**config.mk**
```make
export PLATFORM = ihp-sg13g2
export DESIGN_NAME = x_addr_gen
export DESIGN_NICKNAME = d
export VERILOG_FILES = /design/src/rtl/x_addr_gen.sv
export SDC_FILE = /design/constraint.sdc
export NUM_CORES = 1
export LEC_CHECK = 0
export BUFFER_PORTS_ARGS = -buffer_cell sg13g2_buf_2
export CORE_UTILIZATION = 40
export CTS_BUF_LIST = sg13g2_buf_4 sg13g2_buf_8
export DETAILED_ROUTE_END_ITERATION = 10
export GPL_ROUTABILITY_DRIVEN = 0
export GPL_TIMING_DRIVEN = 0
export PLACE_DENSITY = 0.75
export SYNTH_ARGS = -nofsm -noshare
export SYNTH_HDL_FRONTEND = slang
export SYNTH_SLANG_ARGS = --single-unit
```
**constraint.sdc**
```tcl
create_clock -name clk -period 3.23 [get_ports clk]
set_input_delay 0.4845 -clock clk [delete_from_list [all_inputs] [get_ports clk]]
set_output_delay 0.4845 -clock clk [all_outputs]
set_load 0.005 [all_outputs]
```
**src/rtl/x_addr_gen.sv**
```systemverilog
// Outer x (row) counter for the layer loop nest, with pass sequencing.
// Emits one feature-map write address per z sweep over a valid/ready handshake.
module x_addr_gen #(
  parameter int X_MAX      = 29,
  parameter int ROW_STRIDE = 30,
  parameter int BASE_ADDR  = 0,
  parameter int ADDR_W     = 12
) (
  input  logic              clk,
  input  logic              rst,
  input  logic              start,
  input  logic [4:0]        y,
  input  logic              y_zero,
  input  logic              z_zero,
  input  logic              temp_count,
  input  logic              temp_zero,
  input  logic              addr_ready,
  output logic [4:0]        x,
  output logic              x_zero,
  output logic [ADDR_W-1:0] addr,
  output logic              addr_valid,
  output logic              busy,
  output logic              done,
  output logic              overflow
);

  typedef enum logic [1:0] {IDLE, RUN, DRAIN} state_t;

  state_t            state_q, state_d;
  logic [4:0]        x_q, x_d;
  logic [ADDR_W-1:0] addr_q, addr_d;
  logic              addr_valid_q, addr_valid_d;
  logic              done_q, done_d;
  logic              overflow_q, overflow_d;

  logic stall, in_run, adv, ev, xfer, at_max;

  function automatic logic [ADDR_W-1:0] calc_addr(input logic [4:0] xv, input logic [4:0] yv);
    logic [31:0] sum;
    sum = 32'(BASE_ADDR) + 32'(xv) * 32'(ROW_STRIDE) + 32'(yv);
    return sum[ADDR_W-1:0];
  endfunction

  always_comb begin
    stall  = temp_count & ~temp_zero;
    in_run = (state_q == RUN);
    adv    = in_run & y_zero & ~stall;
    ev     = in_run & z_zero & ~stall;
    xfer   = addr_valid_q & addr_ready;
    at_max = (x_q == 5'(X_MAX));

    state_d      = state_q;
    x_d          = x_q;
    addr_d       = addr_q;
    addr_valid_d = addr_valid_q;
    done_d       = 1'b0;
    overflow_d   = overflow_q;

    case (state_q)
      IDLE: begin
        if (start) begin
          state_d    = RUN;
          overflow_d = 1'b0;
        end
      end
      RUN: begin
        if (adv) begin
          if (at_max) begin
            x_d     = 5'd0;
            state_d = DRAIN;
          end else begin
            x_d = x_q + 5'd1;
          end
        end
      end
      DRAIN: begin
        // Pass ends only once the last address has left or is leaving now.
        if (!addr_valid_q || addr_ready) begin
          done_d  = 1'b1;
          state_d = IDLE;
        end
      end
      default: state_d = IDLE;
    endcase

    // Address uses pre-update x; a full, stalled sink drops the new event.
    if (ev) begin
      if (!addr_valid_q || addr_ready) begin
        addr_d       = calc_addr(x_q, y);
        addr_valid_d = 1'b1;
      end else begin
        overflow_d = 1'b1;
      end
    end else if (xfer) begin
      addr_valid_d = 1'b0;
    end
  end

  always_ff @(posedge clk or posedge rst) begin
    if (rst) begin
      state_q      <= IDLE;
      x_q          <= '0;
      addr_q       <= '0;
      addr_valid_q <= 1'b0;
      done_q       <= 1'b0;
      overflow_q   <= 1'b0;
    end else begin
      state_q      <= state_d;
      x_q          <= x_d;
      addr_q       <= addr_d;
      addr_valid_q <= addr_valid_d;
      done_q       <= done_d;
      overflow_q   <= overflow_d;
    end
  end

  assign x          = x_q;
  assign x_zero     = adv & at_max;
  assign addr       = addr_q;
  assign addr_valid = addr_valid_q;
  assign busy       = (state_q != IDLE);
  assign done       = done_q;
  assign overflow   = overflow_q;

endmodule

```
Yosys cells after proc, flatten, opt, wreduce, memory -nomap -nowiden
Cells that the tools add are included.
{"block": "totals", "input_bits": 13, "elab_cells": 50, "reg_bits": 22}
{"block": "classes", "reduce_logical": 9, "n_mux": 15, "mul": 1, "addsub": 2, "eq_ne": 8, "bitwise": 9}
{"op": "$add 10x5->11", "count": 1}
{"op": "$mul 5x4->9 const B", "count": 1}
{"op": "$mux 1", "count": 9}
{"op": "$mux 2", "count": 4}
{"op": "$and 1x1->1", "count": 7}
{"op": "$ne 2x1->1 const B", "count": 3}
{"op": "$pmux 2 s3", "count": 1}
{"op": "$reduce_and 2->1", "count": 3}
{"op": "$add 5x1->5 const B", "count": 1}
{"op": "$eq 5x5->1 const B", "count": 1}
{"op": "$mux 5", "count": 1}
{"op": "$ne 2x2->1 const B", "count": 2}
{"op": "$reduce_and 4->1", "count": 1}
{"op": "$reduce_bool 2->1", "count": 2}
{"op": "$eq 2x1->1 const B", "count": 1}
{"op": "$eq 2x2->1 const B", "count": 1}
{"op": "$logic_not 2->1", "count": 1}
{"op": "$not 1->1", "count": 2}
{"op": "$logic_not 1->1", "count": 1}
{"op": "$logic_or 1x1->1", "count": 1}

Longest topological paths before layout
Gate-level depths: netlist of the first run.
{"block": "depth", "depth_word": 6, "mapped_depth": 7, "ltp_nobuf": 6}

Least setup slack after synthesis of the first run
Ideal clock, no wire load.
{"block": "synth_path", "path_type": "input-to-output", "start": "input port temp_zero", "end": "output port x_zero", "path_buffers": 0, "stages": 5, "required_ns": 2.745, "path_slack_ns": 1.651, "t_arrival_ns": 1.095, "path_cell_list": "nand2b_1 > nand4_1 > nor2_2 > nand2_2 > nor3_2"}
{"block": "synth_between", "elab_chain_cells": 5}
{"item": "start, declared", "line": "16", "text": "input logic temp_zero,"}
{"item": "$not 1->1", "line": "45", "text": "stall = temp_count & ~temp_zero;"}
{"item": "$and 1x1->1", "line": "45"}
{"item": "$not 1->1", "line": "47", "text": "adv = in_run & y_zero & ~stall;"}
{"item": "$and 1x1->1", "line": "47"}
{"item": "$and 1x1->1", "line": "118", "text": "assign x_zero = adv & at_max;"}
{"item": "end, declared", "line": "19", "text": "output logic x_zero,"}
No other way between the ends.

Worst setup path in the final report of the first run
{"block": "layout_path", "start": "register x_q[0], in the netlist x[0]", "end": "output port x_zero"}
{"block": "layout_between", "elab_chain_cells": 2}
{"item": "start, declared", "line": "30", "text": "logic [4:0] x_q, x_d;"}
{"item": "start signal, assigned", "line": "102", "text": "x_q <= '0;"}
{"item": "start signal, assigned", "line": "109", "text": "x_q <= x_d;"}
{"item": "$eq 5x5->1", "line": "50", "text": "at_max = (x_q == 5'(X_MAX));"}
{"item": "$and 1x1->1", "line": "118"}
No other way between the ends.

==> metrics.md, run 1 <==
| Metric | Value |
|---|---|
| Outcome | finished clean |
| VDD IR max | around 5200 uV |
| Die width | 110 um |
| Clock Sink Count | 20 |
| Logic pwr share | 0.445 |
| Switch share | 0.310 |
| Share of layout cells above drive strength 1 | 0.242 |
| DR WL Metal4 | between 40 and 50 um |
| Initial Util | 0.421 |
| Final hold violation count | 0 |
| Largest net degree at the start of global routing | 9 |
| Max-slew headroom | 0.880 |
| Total Negative Setup Slacks | 0 ns |
| ANT cells | 0 |
| Internal | around 0.76 mW |
| Hold_buf cts | 0 |
| Yosys warns | 1 |
| Final setup viols | 0 |
| CTS tree | built |
| Die Area | between 0.01 and 0.015 mm2 |
| Mapped cell area | approximately 0.0023 mm2 |
| Post-route ant nets | 0 |
| Minimum clock period | between 1.5 and 2 ns |
| Setup crit end kind | output port |
| Via count | about 1.1k |
| Number of gates resized after cts | 0 |
| Final nets | 209 |
| Worst slew pin tran | roughly 0.30 ns |
| DRT Metal2 WL | about 2300 um |
| Reg power frac | 0.456 |
| Max Slew Vio Count | 0 |
| DRC | 0 |
| Synth Area per Inst | 15.3 um2 |
| Min-Delay Path Class | flip-flop to flip-flop |
| Static Leak | between 150 and 200 nW |
| Crit share post-route | 0.612 |
| Initial antenna violation count | 0 |
| Vias per cell | 5.64 |
| Max Cap Violations | 0 |
| Overflow after GRT | 0 |
| Post-DP HPWL | ~3400 um |
| PD cells | 408 mW/mm2 |
| Die H | around 110 um |
| Hold slack | ~0.28 ns |
| IO buf count | 32 |
| Core area | about 0.0054 mm2 |
| Fmax | 506 MHz |
| Cells after Synth | ~150 |
| Setup CP Type | flip-flop to output port |
| CTS H-tree depth | 2 |
| Tapcells inserted | 0 |
| GRT Overall Usage | 0.0512 |
| Maximum fanout along the worst path | 8 |
| Clock share of power | 0.099 |
| CTS Root Cell | buf_4 |
| Fin Clk Skew | roughly 0.004 ns |
| Latest clock arrival within the worst-skew pair | 0.19 ns |
| Vias in the first global route | roughly 1.2k |
| Clk slew on worst S/H paths | 0.04 ns |
| DR WL Metal3 | between 1500 and 2000 um |
| Total Power | about 1.1 mW |
| Synth Flop Type | dfrbpq_1 |
| Worst EP arrival | roughly 1.5 ns |
| Net Switching | between 0.3 and 0.4 mW |
| Netlist cell types | 30 |
| Global-route wire length before repair | approximately 6900 um |
| Wirelength per Cell | about 22 um |
| RSZ-0062 raised after global routing | false |
| Startpoint Class | flip-flop |
| Routed wire length | roughly 4200 um |
| Yosys reg bits | 20 |
| # IOs | 35 |
| Seq/Total Area, Yosys | 0.433 |
| CTS max path bufs | 2 |
| Area Growth Syn to Fin | 18.9% |
| Crit path required time | approximately 2.8 ns |
| Rows | 19 |
| Max-fanout violation count | 0 |
| Drt pass-1 iters | 4 |
| CTS Buf Count | 5 |
| DR iter-0 viols | just over 90 |
| Post-CTS Setup Bufs | 0 |
==> metrics by stage <==
step	cells	worst slack [ns]	cell area, um2	util
finish	194	1.25	2690	0.501
global route	194	1.08	2690	0.501
CTS	194	1.24	2690	0.501
detailed placement	189	1.33	2620	0.487
global placement	181	1.34	2560	0.476
floorplan	149	1.65	2270	-
==> metal layers <==
layer   vias to the layer above  global-route usage  share of wire
Metal4                        0            0.000396         0.0097
Metal1                      610                   -              -
Metal5                        -                   0              0
Metal2                      476               0.129           0.55
Metal3                        9              0.0816           0.44
==> layout make-up <==
class	instances	area [um2]
inverter	10	59.9
multi-input combinational	108	1110
tie	2	14.5
buffer	9	111
sequential	20	980
timing repair buffer	40	348
clock buffer	5	72.6
fill	328	2690
==> flip-flops by register name, summed over array words and instances, names as in the netlist <==
register	cells
overflow	1
addr	10
state_q	2
addr_valid	1
x	5
done	1
==> layout by cell type, fill, tap and decap left out, types with 5 or more instances in the layout <==
cell type   n
a21o_1      5
a21oi_1     8
a221oi_1    5
buf_1      12
buf_2      36
buf_4       5
dfrbpq_1   20
inv_1       9
nand2_1    10
nand2b_1   10
nand3_1     6
nor2_1      8
nor3_1      7
o21ai_1    14
xnor2_1    10
==> Yosys cell counts (4+ instances only) <==
cell / count / area [um2]
a21o_1: 5 / 63.5
a21oi_1: 8 / 72.6
xnor2_1: 10 / 145
nand2b_1: 10 / 90.7
buf_2: 4 / 36.3
nor2b_1: 4 / 36.3
or2_1: 4 / 36.3
nor3_1: 7 / 63.5
buf_1: 4 / 29.0
nand2_1: 10 / 72.6
nand3_1: 6 / 54.4
a221oi_1: 5 / 72.6
dfrbpq_1: 20 / 980
nor2_1: 8 / 58.1
o21ai_1: 14 / 127
inv_1: 9 / 49.0
==> logic make-up after synthesis <==
group / synth area share
simple gates: 0.235
compound gates: 0.163
flops: 0.433
buf+inv: 0.0753
xor+xnor: 0.0833
mux: 0.00801
other cells: 0.00321
==> path summary, 6_finish.rpt <==
path	startpoint	to	slack (ns)	cells past startpoint
max	x[0]$_DFFE_PP0P_	x_zero	1.25	7
min	addr[5]$_DFFE_PP0P_	addr[5]$_DFFE_PP0P_	0.28	2
max reg2reg	x[2]$_DFFE_PP0P_	addr[6]$_DFFE_PP0P_	1.79	8
min reg2reg	addr[5]$_DFFE_PP0P_	addr[5]$_DFFE_PP0P_	0.28	2
max in group asynchronous	rst	state_q[0]$_DFFE_PP0P_	2.09	4
min in group asynchronous	rst	x[3]$_DFFE_PP0P_	0.58	2
==> power by group through the flow <==
stage	combinational, mW	clock (mW)	sequential [mW]
finish	0.490	0.109	0.501
global placement	0.474	0	0.504
floorplan	0.341	0	0.502
detailed placement	0.490	0	0.507
global route	0.549	0.124	0.510
CTS	0.492	0.114	0.503
==> critical path, cell delays in order, from the launching register on <==
cell and delay [ns]:
dfrbpq_1 0.23, buf_2 0.12, buf_1 0.16, nand4_1 0.30, nor2_2 0.13, nand2_2 0.09
nor3_2 0.15, buf_2 0.13
No activity file was read; power rests on OpenSTA's default activity.
==> run 2, diff against run 1 <==
==> constraint.sdc (replaced) <==
create_clock -name clk -period 1.9 [get_ports clk]
set_input_delay 0.285 -clock clk [delete_from_list [all_inputs] [get_ports clk]]
set_output_delay 0.285 -clock clk [all_outputs]
set_load 0.005 [all_outputs]
==> run 2 against run 1 <==
Against the previous run:
- design area grew 0.61%
- utilization grew 0.30 points
- critical path depth grew 1
- clock skew is essentially flat
- critical endpoint unchanged
==> metrics.md, run 2 (synthesis results as in run 1) <==
| Metric | Value |
|---|---|
| Outcome | finished clean |
| Drt pass-1 iters | 4 |
| Worst slew pin tran | roughly 0.30 ns |
| Initial Util | 0.421 |
| Commonest non-fill, non-tap cell in the layout | buf_2 |
| Final setup viols | 0 |
| Latest clock arrival within the worst-skew pair | approximately 0.19 ns |
| Clock Sink Count | 20 |
| CTS Buf Count | 5 |
| Fillers | between 300 and 400 |
| Largest net degree at the start of global routing | 9 |
| CTS H-tree depth | 2 |
| Area Growth Syn to Fin | 19.6% |
| GRT Overall Usage | 0.0512 |
| Min-Delay Path Class | primary input to flip-flop |
| PD cells | a little under 700 mW/mm2 |
| # IOs | 35 |
| Die H | approximately 110 um |
| Maximum fanout along the worst path | 8 |
| DRT Metal2 WL | approximately 2200 um |
| Place WS | approximately 0.33 ns |
| Most frequent cells in the layout | 37 x buf_2, 20 x dfrbpq_1, 14 x o21ai_1 |
| Max Slew Vio Count | 0 |
| Max Cap Violations | 0 |
| CTS Root Cell | buf_4 |
| Via count | around 1.1k |
| Post-CTS Setup Bufs | 0 |
| Post-route setup slack | around 0.24 ns |
| Vias per cell | between 5 and 6 |
| Total Negative Setup Slacks | 0 ns |
| Hold_sp | start |
| DR iter-0 viols | 79 |
| DRC | 0 |
| DR WL Metal4 | 110 um |
| Crit share post-route | 0.871 |
| Setup crit end kind | output port |
| Vias in the first global route | between 1k and 1.5k |
| Crit path required time | 1.62 ns |
| Fin Clk Skew | 0.00411 ns |
| Static Leak | about 180 nW |
| Clk slew on worst S/H paths | 0.04 ns |
| Placed Cells | between 150 and 200 |
| Reg-to-reg critical path startpoint | x[2]$_DFFE_PP0P_ |
| Final hold violation count | 0 |
| Die Area | between 0.01 and 0.015 mm2 |
| Setup CP Type | flip-flop to output port |
| Max-slew headroom | 0.879 |
| CTS max path bufs | 2 |
| Post-DP HPWL | approximately 3400 um |
| Fmax | approximately 600 MHz |
| Hold slack | around 0.28 ns |
| Non-Filler Instances | about 200 |
| Design area | approximately 0.0027 mm2 |
| Die width | around 110 um |
| VDD IR max | around 8900 uV |
| Overflow after GRT | 0 |
| Critical path launch point | x[0]$_DFFE_PP0P_ |
| Core area | between 0.005 and 0.006 mm2 |
| Tapcells inserted | 0 |
| IO buf count | 32 |
| Number of gates resized after cts | 0 |
| Routed wire length | 4220 um |
| Wirelength per Cell | 21.5 um |
| RSZ-0062 raised after global routing | false |
| Post-route ant nets | 0 |
| CTS tree | built |
| Final nets | between 200 and 250 |
| Initial antenna violation count | 0 |
| DR WL Metal3 | ~1900 um |
| Hold_buf cts | 0 |
| Startpoint Class | flip-flop |
| Rows | 19 |
| Global-route wire length before repair | 6890 um |
| ANT cells | 0 |
| Minimum clock period | roughly 1.7 ns |
| Placed Area | between 0.002 and 0.003 mm2 |
| Max-fanout violation count | 0 |
| Largest register FFs | 10 |
| Worst EP arrival | roughly 1.4 ns |
| Share of layout cells above drive strength 1 | 0.245 |
-- run 2: layer usage --
| metal | track usage | share of wire | up-vias |
|---|---|---|---|
| Metal2 | 0.129 | 0.53 | 473 |
| Metal4 | 0.000396 | 0.026 | 0 |
| Metal1 | - | - | 614 |
| Metal3 | 0.0816 | 0.44 | 23 |
| Metal5 | 0 | 0 | - |
-- run 2: where the power goes --
group	internal [mW]	switching (mW)
clock	0.0966	0.0878
sequential	0.788	0.0632
combinational	0.410	0.427
total	1.29	0.578
-- run 2: final timing paths --
kind / endpoint / slack, ns / cells past startpoint
max: x_zero / 0.24 / 8
min: state_q[0]$_DFFE_PP0P_ / 0.28 / 3
max reg2reg: addr[6]$_DFFE_PP0P_ / 0.46 / 8
min reg2reg: addr[5]$_DFFE_PP0P_ / 0.28 / 2
max in group asynchronous: addr_valid$_DFFE_PP0P_ / 0.97 / 4
min in group asynchronous: x[3]$_DFFE_PP0P_ / 0.37 / 2
-- run 2: per-stage QoR --
stage          power, mW   util
2_1_floorplan       1.43      -
3_3_place_gp        1.66  0.476
3_5_place_dp        1.69  0.487
4_1_cts             1.88  0.501
5_1_grt             2.02  0.504
6_report            1.87  0.504
-- run 2: cell type report --
cell class	count	area, um2	share of cell area
sequential	20	980	0.362
clock buffer	5	72.6	0.0268
timing repair buffer	42	365	0.135
multi-input combinational	108	1110	0.409
tie	2	14.5	0.00536
inverter	10	59.9	0.0221
buffer	9	111	0.0409
-- run 2: worst max-delay path, cell delays in order, from the launching register on --
cell	delay (ns)
dfrbpq_1	0.23
buf_2	0.12
buf_1	0.16
nand4_1	0.13
buf_2	0.12
nor2_2	0.07
nand2_2	0.07
nor3_2	0.15
buf_2	0.13
==> run 3, diff against run 2 <==
==> config.mk (replaced) <==
export PLATFORM = ihp-sg13g2
export DESIGN_NAME = x_addr_gen
export DESIGN_NICKNAME = d
export VERILOG_FILES = /design/src/rtl/x_addr_gen.sv
export SDC_FILE = /design/constraint.sdc
export NUM_CORES = 1
export LEC_CHECK = 0
export CORE_ASPECT_RATIO = 0.8
export CORE_UTILIZATION = 40
export CTS_BUF_LIST = sg13g2_buf_4 sg13g2_buf_8
export DETAILED_ROUTE_END_ITERATION = 10
export DONT_BUFFER_PORTS = 1
export GPL_ROUTABILITY_DRIVEN = 0
export GPL_TIMING_DRIVEN = 0
export PLACE_DENSITY = 0.68
export SYNTH_ARGS = -nofsm -noshare
export SYNTH_HDL_FRONTEND = slang
export SYNTH_SLANG_ARGS = --single-unit
==> run 3 against run 2 <==
Against the previous run:
- clock-buffer cell count unchanged
- flip-flop and latch count unchanged
- design area down 10%
- wire length up 6.0%
- setup slack better by 0.052 ns
- first-iteration DRC count up 33%
- cell count down 16%
- clock power about the same
- register-to-register slack worse by 0.08 ns
==> metrics.md, run 3 (synthesis results as in run 1) <==
| Metric | Value |
|---|---|
| Outcome | finished clean |
| Final setup viols | 0 |
| Largest register FFs | 10 |
| Critical Path Slowest Stage Cell | dfrbpq_1 |
| ANT cells | 0 |
| Vias per cell | ~6.7 |
| Die Area | approximately 0.012 mm2 |
| Total Negative Setup Slacks | 0 ns |
| Drt pass-1 iters | 4 |
| Post-CTS Setup Bufs | 0 |
| Post-DP HPWL | roughly 3700 um |
| CTS Buf Count | 5 |
| Global-route wire length before repair | roughly 7000 um |
| Crit share post-route | 0.844 |
| Largest net degree at the start of global routing | 9 |
| CP max stage delay | around 0.25 ns |
| Fmax | 624 MHz |
| Final nets | 180 |
| Worst path most repeated cell | buf_2 |
| Rows | 17 |
| DRT Metal2 WL | approximately 2200 um |
| Total Power | around 1.8 mW |
| Worst EP arrival | about 1.3 ns |
| Family with the most delay on the worst path | simple AND/OR/NAND/NOR gates |
| Post-route setup slack | a little under 0.3 ns |
| Latest clock arrival within the worst-skew pair | between 0.15 and 0.2 ns |
| Area Growth Syn to Fin | 7.13% |
| Clk slew on worst S/H paths | roughly 0.04 ns |
| Overflow after GRT | 0 |
| DR WL Metal3 | 2040 um |
| RSZ-0062 raised after global routing | false |
| Place WS | between 0.3 and 0.4 ns |
| Die H | 102 um |
| Max-fanout violation count | 0 |
| CTS Root Cell | buf_4 |
| Startpoint Class | flip-flop |
| DRC | 0 |
| Clock Sink Count | 20 |
| Vias in the first global route | roughly 1.1k |
| Max Cap Violations | 0 |
| Maximum fanout along the worst path | 8 |
| DR iter-0 viols | between 100 and 150 |
| GRT Overall Usage | 0.0532 |
| Min-Delay Path Class | primary input to flip-flop |
| Core area | ~0.0054 mm2 |
| Cell breakdown of the critical path | buf_2 -> buf_1 -> nand4_1 -> buf_2 -> nor2_2 -> nand2_2 -> nor3_2 |
| IO buf count | 0 |
| Post-route ant nets | 0 |
| Final hold violation count | 0 |
| Initial antenna violation count | 0 |
| Via count | roughly 1.1k |
| Commonest non-fill, non-tap cell in the layout | dfrbpq_1 |
| Setup crit end kind | output port |
| CTS tree | built |
| DR WL Metal4 | 199 um |
| VDD IR max | 3530 uV |
| Fin Clk Skew | approximately 0.0025 ns |
| Worst slew pin tran | approximately 0.27 ns |
| CTS max path bufs | 2 |
| Max Slew Vio Count | 0 |
| Crit path required time | approximately 1.6 ns |
| Initial Util | 0.422 |
| # IOs | 35 |
| Static Leak | roughly 190 nW |
| CP bufs+invs | 3 |
| Hold_buf cts | 0 |
| Tapcells inserted | 0 |
| Minimum clock period | between 1.5 and 2 ns |
| Number of gates resized after cts | 0 |
| PD cells | 738 mW/mm2 |
| Max-slew headroom | 0.894 |
| Die width | 119 um |
| CTS H-tree depth | 2 |
| Most frequent cells in the layout | 20 x dfrbpq_1, 14 x buf_1, 14 x o21ai_1 |
| Setup CP Type | flip-flop to output port |
| Wirelength per Cell | ~27 um |
| Routed wire length | 4470 um |
| Share of layout cells above drive strength 1 | 0.0970 |
-- run 3: final timing paths --
path | slack, ns | depth (start not counted) | startpoint | to
hold / removal | 0.21 | 2 | start | state_q[0]$_DFFE_PP0P_
hold reg to reg | 0.30 | 2 | addr[4]$_DFFE_PP0P_ | addr[4]$_DFFE_PP0P_
max in group asynchronous | 1.14 | 3 | rst | x[2]$_DFFE_PP0P_
min in group asynchronous | 0.46 | 2 | rst | x[4]$_DFFE_PP0P_
setup reg to reg | 0.38 | 8 | x[2]$_DFFE_PP0P_ | addr[6]$_DFFE_PP0P_
setup / recovery | 0.30 | 7 | x[0]$_DFFE_PP0P_ | x_zero
-- run 3: power by group --
group	total, mW	switching, mW	internal [mW]
Clock	0.183	0.0864	0.0965
Combinational	0.728	0.399	0.329
Sequential	0.879	0.0902	0.789
-- run 3: per-stage QoR --
step | instances | util | hold slack (ns) | instance area (um2)
after floorplan | 149 | - | 0.270 | 2270
after global placement | 149 | 0.423 | 0.290 | 2270
after detailed placement | 157 | 0.434 | 0.292 | 2330
after CTS | 162 | 0.448 | 0.200 | 2400
after global routing | 165 | 0.452 | 0.205 | 2430
final | 165 | 0.452 | 0.206 | 2430
-- run 3: area by class of cell --
class	instances	area, um2
multi-input cells	108	1110
clock buffers	5	72.6
inverters	10	59.9
tie cells	2	14.5
flip-flops and latches	20	980
repair buffers	11	81.6
plain buffers	9	111
fillers	331	2940
-- run 3: layer usage --
metal   vias to the layer above  GRT usage  part of all wire
Metal3                       41     0.0856              0.46
Metal4                        2    0.00346             0.045
Metal5                        -          0            0.0011
Metal2                      507      0.129              0.50
Metal1                      553          -                 -
